[config.mk]
export PLATFORM = ihp-sg13g2
export DESIGN_NAME = ex_wb_sel_pipe
export DESIGN_NICKNAME = d
export VERILOG_FILES = /design/src/rtl/ex_wb_sel_pipe.sv
export SDC_FILE = /design/constraint.sdc
export NUM_CORES = 1
export LEC_CHECK = 0
export BUFFER_PORTS_ARGS = -buffer_cell sg13g2_buf_4
export CAP_MARGIN = 20
export CORE_ASPECT_RATIO = 0.75
export CORE_MARGIN = 24
export CORE_UTILIZATION = 49
export CTS_CLUSTER_DIAMETER = 150
export DETAILED_ROUTE_END_ITERATION = 8
export GPL_ROUTABILITY_DRIVEN = 0
export PLACE_DENSITY = 0.81
export SLEW_MARGIN = 20
export SYNTH_ARGS = -nofsm -noshare
export SYNTH_HDL_FRONTEND = slang
export SYNTH_SLANG_ARGS = --single-unit
[constraint.sdc]
create_clock -name clk -period 1.4 [get_ports clk]
set_input_delay 0.14 -clock clk [delete_from_list [all_inputs] [get_ports clk]]
set_output_delay 0.14 -clock clk [all_outputs]
set_load 0.02 [all_outputs]
[src/rtl/ex_wb_sel_pipe.sv]
// Registered NUM_IN-way writeback source select: 1-cycle latency, 2-entry skid so in_ready depends only on held state.
// Define EX_SEL_ERR_EN to add a sticky sel_err output flagging pushes with an out-of-range select.
module ex_wb_sel_pipe #(
  parameter int WIDTH  = 32,
  parameter int NUM_IN = 4,
  parameter int SEL_W  = 2
) (
  input  logic                    clk,
  input  logic                    reset,
  input  logic [NUM_IN*WIDTH-1:0] in_data,
  input  logic [SEL_W-1:0]        in_sel,
  input  logic                    in_valid,
  output logic                    in_ready,
  output logic [WIDTH-1:0]        out_data,
  output logic [SEL_W-1:0]        out_src,
  output logic                    out_valid,
  input  logic                    out_ready,
  input  logic                    flush,
  output logic [1:0]              occupancy
`ifdef EX_SEL_ERR_EN
  ,
  output logic                    sel_err
`endif
);

  typedef enum logic [1:0] {
    S_EMPTY = 2'd0,
    S_ONE   = 2'd1,
    S_FULL  = 2'd2
  } state_t;

  state_t             r_state;
  state_t             w_state_nxt;
  logic [WIDTH-1:0]   r_main_dat;
  logic [SEL_W-1:0]   r_main_src;
  logic [WIDTH-1:0]   r_skid_dat;
  logic [SEL_W-1:0]   r_skid_src;
  logic [WIDTH-1:0]   w_sel_word;
  logic               w_push;
  logic               w_pop;
  logic               w_ld_main_in;
  logic               w_ld_main_skid;
  logic               w_ld_skid;

  assign in_ready  = (r_state != S_FULL);
  assign out_valid = (r_state != S_EMPTY);
  assign occupancy = r_state;
  assign out_data  = r_main_dat;
  assign out_src   = r_main_src;
  assign w_push    = in_valid & in_ready;
  assign w_pop     = out_valid & out_ready;

  // Selects with no matching source fall through to the zero default.
  always_comb begin
    w_sel_word = '0;
    for (int k = 0; k < NUM_IN; k++) begin
      if (in_sel == SEL_W'(k)) begin
        w_sel_word = in_data[k*WIDTH +: WIDTH];
      end
    end
  end

  always_comb begin
    w_state_nxt    = r_state;
    w_ld_main_in   = 1'b0;
    w_ld_main_skid = 1'b0;
    w_ld_skid      = 1'b0;
    case (r_state)
      S_EMPTY: begin
        if (w_push) begin
          w_state_nxt  = S_ONE;
          w_ld_main_in = 1'b1;
        end
      end
      S_ONE: begin
        if (w_push && !w_pop) begin
          w_state_nxt = S_FULL;
          w_ld_skid   = 1'b1;
        end else if (w_push && w_pop) begin
          w_ld_main_in = 1'b1;
        end else if (w_pop) begin
          w_state_nxt = S_EMPTY;
        end
      end
      S_FULL: begin
        if (w_pop) begin
          w_state_nxt    = S_ONE;
          w_ld_main_skid = 1'b1;
        end
      end
      default: w_state_nxt = S_EMPTY;
    endcase
    // Flush wins over any same-cycle push or pop; held data is left in place.
    if (flush) begin
      w_state_nxt    = S_EMPTY;
      w_ld_main_in   = 1'b0;
      w_ld_main_skid = 1'b0;
      w_ld_skid      = 1'b0;
    end
  end

  always_ff @(posedge clk or negedge reset) begin
    if (!reset) begin
      r_state    <= S_EMPTY;
      r_main_dat <= '0;
      r_main_src <= '0;
      r_skid_dat <= '0;
      r_skid_src <= '0;
    end else begin
      r_state <= w_state_nxt;
      if (w_ld_main_in) begin
        r_main_dat <= w_sel_word;
        r_main_src <= in_sel;
      end else if (w_ld_main_skid) begin
        r_main_dat <= r_skid_dat;
        r_main_src <= r_skid_src;
      end
      if (w_ld_skid) begin
        r_skid_dat <= w_sel_word;
        r_skid_src <= in_sel;
      end
    end
  end

`ifdef EX_SEL_ERR_EN
  logic w_sel_oob;
  logic r_sel_err;

  assign w_sel_oob = (32'(in_sel) >= 32'(NUM_IN));
  assign sel_err   = r_sel_err;

  always_ff @(posedge clk or negedge reset) begin
    if (!reset) begin
      r_sel_err <= 1'b0;
    end else if (flush) begin
      r_sel_err <= 1'b0;
    end else if (w_push && w_sel_oob) begin
      r_sel_err <= 1'b1;
    end
  end
`endif

endmodule

==> results.yml, run 1 <==
run_status:
  status: "finished with violations"
  violations: "max-fanout violations"
pwr:
  swShare_pct: 19.5
  p_leak_uw: 0.315
  p_int_uw: 4940
  clkPwrFrac_pct: 23.2
  seq_power_share_pct: 57.7
  p_comb_share_pct: 19.1
  power.total_uw: 6140
  switching_power_uw: 1200
  power.density_nw_per_um2: 626
  peakVddDrop_uv: 6520
detailed_routing:
  via_per_inst: 6.02
  via_count: 3120
  routed_wl_mm: 18.0
  wl_metal4_um: 166
  ant_nets: 0
  drt_first_pass_iters: 4
  dr_wl_metal3_mm: 8.70
  routed.top_layer: "Metal4"
  wire_per_inst_um: 34.7
  wl_metal2_mm: 9.13
  drt_iter0_markers: 210
  drc: 0
cells_and_area:
  fin_util_pct: 74.2
  layout-drive-gt1-share_pct: 39.6
  fillerInstances: 515
  fin_nets: 645
  n_antenna_cell: 0
  syn_to_final_growth_pct: 47.5
  layout.cells.most_common: "buf_4"
  fin_cells: 518
  final_cell_mix: "buf_4 (175), dfrbpq_1 (70), inv_1 (45)"
sta:
  period_minus_slack_ns: 1.28
  maxSlewHeadroom_pct: 91.2
  setup_slack_ns: 0.115
  setup_viol: 0
  fin_tns_setup_ns: 0
  fin_crit_sh_pct: 91.8
  drv_fanout: 1
  rsz0062_at_grt: "no"
  hold_viol_final: 0
  fmax_mhz: 778
  worst_pin_slew_ns: 0.220
  finClkSkew_ns: 0.00270
  slew_viol_final: 0
clock_network:
  cts_buffers: 17
  cts_max_level: 4
  root_buffer: "buf_4"
  cts_buffer_depth: 2
  cts.sinks: 70
  cts_tree: "built"
  clock_latency_ns: 0.33
  post-cts-setup-buffers: 0
  hold_buffers: 2
  clkTransAtPathRegs_ns: 0.03
  ctsResizeCount: 0
critical_path:
  cp.required_ns: 1.58
  cp.arrival_ns: 1.47
  crit_top_cell: "buf_1"
  criticalPathCategory: "input port to flop"
  r2r_end: "out_data[17]"
  slowest_delay_ns: 0.35
  crit_chain: "dlygate4sd3_1 -> buf_4 -> nor2b_1 -> and2_1 -> buf_1 -> buf_1 -> a22oi_1 -> o21ai_1"
  cpMaxStageDelayCell: "dlygate4sd3_1"
  cp_max_fo: 7
  end_kind: "flop"
  critPathLaunchType: "input port"
  worstReg2RegStart: "occupancy[1]"
  rrSetupSlack_ns: 0.19
  reg2reg_depth: 6
die:
  dieArea_um2: 27200
  num_rows: 26
  die_h_um: 149
  dieWidth_um: 182
  pin_count: 173
  initial_core_util_pct: 50.3
  tapcell.inserted: 0
  core_um2: 13200
global_routing:
  grt_usage_pct: 9.07
  grt_pass1_wl_mm: 26.9
  antenna_found_initial: 0
  first_global_vias: 3524
  grt_max_degree: 17
  grt-ovfl-total: 0
yosys:
  syn-cell-area_um2: 6640
  ys_ff_latch: 70
  yosysWarnings: 1
  synth_cell_types: 19
  ys_seq_area_share_pct: 51.6
  synth.avg_cell_area_um2: 23.1
  synth_largest_area_cell: "dfrbpq_1"
  yosys-top-cells-area: "dfrbpq_1 (52%), mux4_1 (18%), mux2_1 (9.3%)"
  yosysTopAreaCellShare_pct: 51.6
  synth_cells: 288
  syn_nets: 423
placement:
  port_buffers: 172
  dp_cells: 488
  place_ws_ns: 0.191
  post-dp-hpwl_mm: 15.1
min_path:
  min_to: "occupancy[0]"
  hold_start: "in_valid"
  hp-class: "input port to flop"
  whs_path_depth: 4
job:
  drv_cap: 0
[logic make-up after synthesis]
group | count (synthesis) | synth area share [%]
multiplexers | 66 | 27.6
buffers and inverters | 58 | 6.99
flip-flops | 70 | 51.6
AO/OA/AOI/OAI | 72 | 10.7
AND/OR/NAND/NOR | 22 | 2.98
[per-stage QoR]
step	area, um2	hold WS (ns)
final	9800	0.0805
after global routing	9800	0.0708
after CTS	9780	0.0170
after detailed placement	9300	0.294
after global placement	9300	0.291
after floorplan	6640	0.193
[Yosys cell counts, drive strengths merged]
master / instances
mux2: 34
a21oi: 6
nand2b: 3
nor3: 3
or2: 3
buf: 23
nand2: 7
a22oi: 34
mux4: 32
nand3b: 1
and2: 1
dfrbpq: 70
o21ai: 32
nor2b: 4
inv: 35
[critical path: cells and delay by family]
family / cells / cell delay (ns)
buffers and inverters: 4 / 0.79
and+or+nand+nor: 2 / 0.36
AOI/OAI and AO/OA: 2 / 0.17
[worst max-delay path by stage]
stage,cells after the start,startpoint,to
4_1_cts,8,out_ready,out_data[18]
6_report,8,out_ready,out_data[18]
5_1_grt,8,out_ready,out_data[18]
3_3_place_gp,7,out_ready,out_data[17]
3_5_place_dp,6,occupancy[1],out_data[17]
2_1_floorplan,7,occupancy[1],out_data[0]
[cell type report]
class,count,area [um2],area share [%]
sequential,70,3430,35.0
multi-input combinational,160,2750,28.1
inverter,35,191,1.94
clock inverter,10,54.4,0.556
timing repair buffer,226,2980,30.4
clock buffer,17,392,4.00
[registers in the layout, summed over array words and instances (netlist names)]
signal,count
occupancy,2
out_data,32
out_src,2
r_skid_dat,32
r_skid_src,2
[power by group through the flow]
stage,logic [uW],clock network (uW),registers [uW]
finish,1170,1420,3540
global route,1260,1520,3580
CTS,1180,1430,3540
detailed placement,1170,0,3560
global placement,1140,0,3540
floorplan,477,0,3610
[metal layers]
layer   vias up  global-route usage (%)
Metal1     1612                       -
Metal2     1462                    21.6
Metal3       46                    15.4
Metal4        0                       0
Metal5        -                       0
Note: power is estimated with default switching activity, not from simulation.
==> inputs of run 2 (changes only) <==
CORE_MARGIN = default   (was 24)
RECOVER_POWER = 25   (was default)
==> results.yml, run 2 (synthesis gave the netlist of run 1 again) <==
clock_network:
  cts_buffers: 17
  clkTransAtPathRegs_ns: 0.03
  ctsResizeCount: 0
  cts.sinks: 70
  clock_latency_ns: 0.33
  root_buffer: "buf_4"
  cts_max_level: 4
  cts_tree: "built"
  cts_buffer_depth: 2
run_status:
  status: "finished with violations"
  violations: "max-fanout violations"
global_routing:
  grt_max_degree: 17
  antenna_found_initial: 0
  grt_pass1_wl_mm: 24.9
  grt_usage_pct: 9.90
  grt-ovfl-total: 0
  first_global_vias: 3550
job:
  drv_cap: 0
critical_path:
  criticalPathCategory: "flop to flop"
  critPathLaunchType: "flop"
  startpoint: "occupancy[1]"
  cp.required_ns: 1.61
  reg2reg_depth: 5
  end_kind: "flop"
  cp_max_fo: 8
  cp.arrival_ns: 1.50
  rrSetupSlack_ns: 0.10
  worstReg2RegStart: "occupancy[1]"
  r2r_end: "out_src[1]"
sta:
  rsz0062_at_grt: "no"
  setup_slack_ns: 0.103
  fin_tns_setup_ns: 0
  finClkSkew_ns: 0.00339
  period_minus_slack_ns: 1.30
  fin_crit_sh_pct: 92.6
  hold_ws_ns: 0.0464
  maxSlewHeadroom_pct: 90.1
  hold_viol_final: 0
  worst_pin_slew_ns: 0.248
  fmax_mhz: 771
  drv_fanout: 1
  setup_viol: 0
  slew_viol_final: 0
pwr:
  p_leak_uw: 0.308
  power.density_nw_per_um2: 626
  peakVddDrop_uv: 9640
die:
  dieWidth_um: 169
  num_rows: 26
  core_um2: 13200
  die_h_um: 136
  tapcell.inserted: 0
  dieArea_um2: 23000
  pin_count: 173
  initial_core_util_pct: 50.5
detailed_routing:
  ant_nets: 0
  drc: 0
  drt_iter0_markers: 180
  wire_per_inst_um: 31.7
  drt_first_pass_iters: 4
  routed_wl_mm: 16.4
  via_per_inst: 6.03
  via_count: 3128
cells_and_area:
  fin_nets: 646
  layout-drive-gt1-share_pct: 35.5
  syn_to_final_growth_pct: 46.1
  final_cell_mix: "buf_4 (159), dfrbpq_1 (70), buf_1 (57)"
  layout.cells.most_common: "buf_4"
  n_antenna_cell: 0
  finish.instance_area_um2: 9700
  fin_cells: 519
min_path:
  min_to: "r_skid_src[0]"
  hold_start: "in_sel[0]"
  hp-class: "input port to flop"
  whs_path_depth: 2
placement:
  post-dp-hpwl_mm: 13.8
  port_buffers: 172
  dp_cells: 488
  place_ws_ns: 0.127
  place_area_um2: 9300
-- run 2: layer usage --
layer | share of wire, % | up-vias | wire length, um | GRT usage [%]
Metal5 | 0.024 | - | 4 | 0
Metal4 | 1.6 | 4 | 257 | 0
Metal3 | 48 | 64 | 7830 | 16.7
Metal2 | 51 | 1447 | 8350 | 23.8
Metal1 | - | 1613 | - | -
-- run 2: what timing repair did --
action | CTS | global route
hold buffers | 4 | 0
setup buffers | 0 | 0
hold endpoints to repair | 3 | 0
-- run 2: where the power goes --
group / internal (uW) / switching, uW
Combinational: 659 / 455
Sequential: 3350 / 179
Clock: 881 / 548
Total: 4890 / 1180
-- run 2: critical path: stages, from the launching register on --
cell      delay, ns
dfrbpq_1       0.23
nand2b_1       0.14
nor3_2         0.20
or2_1          0.28
buf_1          0.23
o21ai_1        0.09
-- run 2: per-stage QoR --
stage | power, uW | util, %
6_report | 6080 | 73.7
5_1_grt | 6300 | 73.7
4_1_cts | 6150 | 74.5
3_5_place_dp | 4710 | 70.6
3_3_place_gp | 4670 | 70.6
2_1_floorplan | 4080 | -
-- run 2: final cells by class --
cell class,count,area (um2)
Fill cell,556,3460
Sequential cell,70,3430
Timing Repair Buffer,227,2890
Multi-Input combinational cell,160,2750
Clock buffer,17,392
Inverter,35,191
Clock inverter,10,54.4
-- run 2: worst max path at each step --
| stage | to | slack (ns) | cells past startpoint |
|---|---|---|---|
| final | out_src[1] | 0.10 | 5 |
| after global routing | out_data[27] | 0.02 | 5 |
| after CTS | out_src[1] | 0.11 | 5 |
| after detailed placement | out_src[1] | 0.13 | 5 |
| after global placement | r_skid_dat[17] | 0.23 | 5 |
| after floorplan | out_data[0] | 0.31 | 7 |
==> inputs of run 3 (changes only) <==
CELL_PAD_IN_SITES_DETAIL_PLACEMENT = 0   (was default)
CELL_PAD_IN_SITES_GLOBAL_PLACEMENT = 1   (was default)
CORE_UTILIZATION = 39   (was 49)
PLACE_DENSITY = 0.8   (was 0.81)
==> results.yml, run 3 (synthesis gave the netlist of run 1 again) <==
global_routing:
  antenna_found_initial: 0
  first_global_vias: 3479
  grt-ovfl-total: 0
  grt_usage_pct: 8.28
  grt_max_degree: 17
  grt_pass1_wl_mm: 25.3
critical_path:
  cp.arrival_ns: 1.46
  startpoint: "out_ready"
  reg2reg_depth: 5
  r2r_end: "r_skid_dat[21]"
  end_kind: "flop"
  rrSetupSlack_ns: 0.17
  worstReg2RegStart: "occupancy[0]"
  critPathLaunchType: "input port"
  criticalPathCategory: "input port to flop"
  cp_max_fo: 8
  cp.required_ns: 1.57
  crit_path_end: "r_skid_dat[21]"
min_path:
  hp-class: "input port to flop"
clock_network:
  clkTransAtPathRegs_ns: 0.03
  root_buffer: "buf_8"
  clock_latency_ns: 0.29
  cts_buffer_depth: 2
  cts_tree: "built"
  post-cts-setup-buffers: 0
  cts_buffers: 17
  cts.sinks: 70
  cts_max_level: 4
run_status:
  status: "finished with violations"
  violations: "max-fanout violations"
cells_and_area:
  fin_cells: 516
  layout-drive-gt1-share_pct: 39.5
  fillerInstances: 784
  finish.instance_area_um2: 10100
  layout.cells.most_common: "buf_4"
  fin_util_pct: 61.6
  syn_to_final_growth_pct: 52.7
  fin_nets: 643
  n_antenna_cell: 0
  final_cell_mix: "buf_4 (174), dfrbpq_1 (70), inv_1 (45)"
die:
  die_h_um: 148
  dieArea_um2: 27500
  num_rows: 29
  core_um2: 16500
  tapcell.inserted: 0
  pin_count: 173
  dieWidth_um: 186
  initial_core_util_pct: 40.3
detailed_routing:
  via_count: 3030
  wl_metal4_um: 92
  wire_per_inst_um: 32.4
  ant_nets: 0
  drt_first_pass_iters: 4
  routed_wl_mm: 16.7
  dr_wl_metal3_mm: 7.79
  via_per_inst: 5.87
  wl_metal2_mm: 8.83
  drc: 0
  drt_iter0_markers: 153
placement:
  post-dp-hpwl_mm: 13.8
  dp_cells: 487
  port_buffers: 172
  place_area_um2: 9320
sta:
  hold_viol_final: 0
  worst_pin_slew_ns: 0.229
  fin_tns_setup_ns: 0
  slew_viol_final: 0
  finClkSkew_ns: 0.00358
  drv_fanout: 1
  setup_viol: 0
  fin_crit_sh_pct: 92.1
  period_minus_slack_ns: 1.29
  fmax_mhz: 776
  maxSlewHeadroom_pct: 90.9
  rsz0062_at_grt: "no"
pwr:
  power.density_nw_per_um2: 701
  p_leak_uw: 0.501
  peakVddDrop_uv: 12800
job:
  drv_cap: 0
## run 3: cell types whose count changed in the layout (fill, tap and decap cells not counted), sizes merged
cell	change
dlygate4sd3	-2
buf	-1
## run 3: repair_timing
| item | in CTS | in global routing |
|---|---|---|
| hold buffers | 2 | 0 |
| endpoints found under the hold margin | 2 | 0 |
| setup endpoints to repair | 0 | 0 |
| gates resized for setup | 0 | 0 |
## run 3: final cells by class
cell class              instances  area (um2)  share of cell area, %
multi-input cells             160        2750                   27.1
repair buffers                224        2970                   29.3
inverters                      35         191                   1.88
flip-flops and latches         70        3430                   33.8
clock buffers                  17         749                   7.39
clock inverters                10        54.4                  0.537
## run 3: report_power, final
group | internal [uW] | total [uW] | switching (uW)
registers | 3360 | 3530 | 172
clock network | 1730 | 2430 | 699
logic | 701 | 1160 | 454
## run 3: how the worst min path moves through the flow
stage | start | endpoint | depth (start not counted)
after floorplan | flush | occupancy[0] | 1
after global placement | out_data[11] | out_data[11] | 2
after detailed placement | flush | occupancy[0] | 2
after CTS | reset | out_data[24] | 1
after global routing | in_valid | occupancy[0] | 4
final | in_valid | occupancy[0] | 4
## run 3: stage by stage
| stage | hold WS (ns) | setup slack, ns | power (uW) |
|---|---|---|---|
| global route | 0.118 | 0.0260 | 7360 |
| finish | 0.116 | 0.111 | 7110 |
| CTS | 0.0391 | 0.112 | 7160 |
| detailed placement | 0.293 | 0.170 | 4700 |
| floorplan | 0.193 | 0.305 | 4080 |
| global placement | 0.292 | 0.217 | 4670 |
## run 3: worst max-delay path, stage by stage
cell and delay, ns:
dlygate4sd3_1 0.37, buf_4 0.09, nand2b_1 0.12, nor3_1 0.17, buf_2 0.19, buf_2 0.19
mux2_1 0.19
## run 3: metal layers
layer   up-vias  global-route usage, %  share of wire, %
Metal3       27                   13.9                47
Metal5        -                      0                 0
Metal1     1612                      -                 -
Metal4        0                      0              0.55
Metal2     1391                   19.8                53
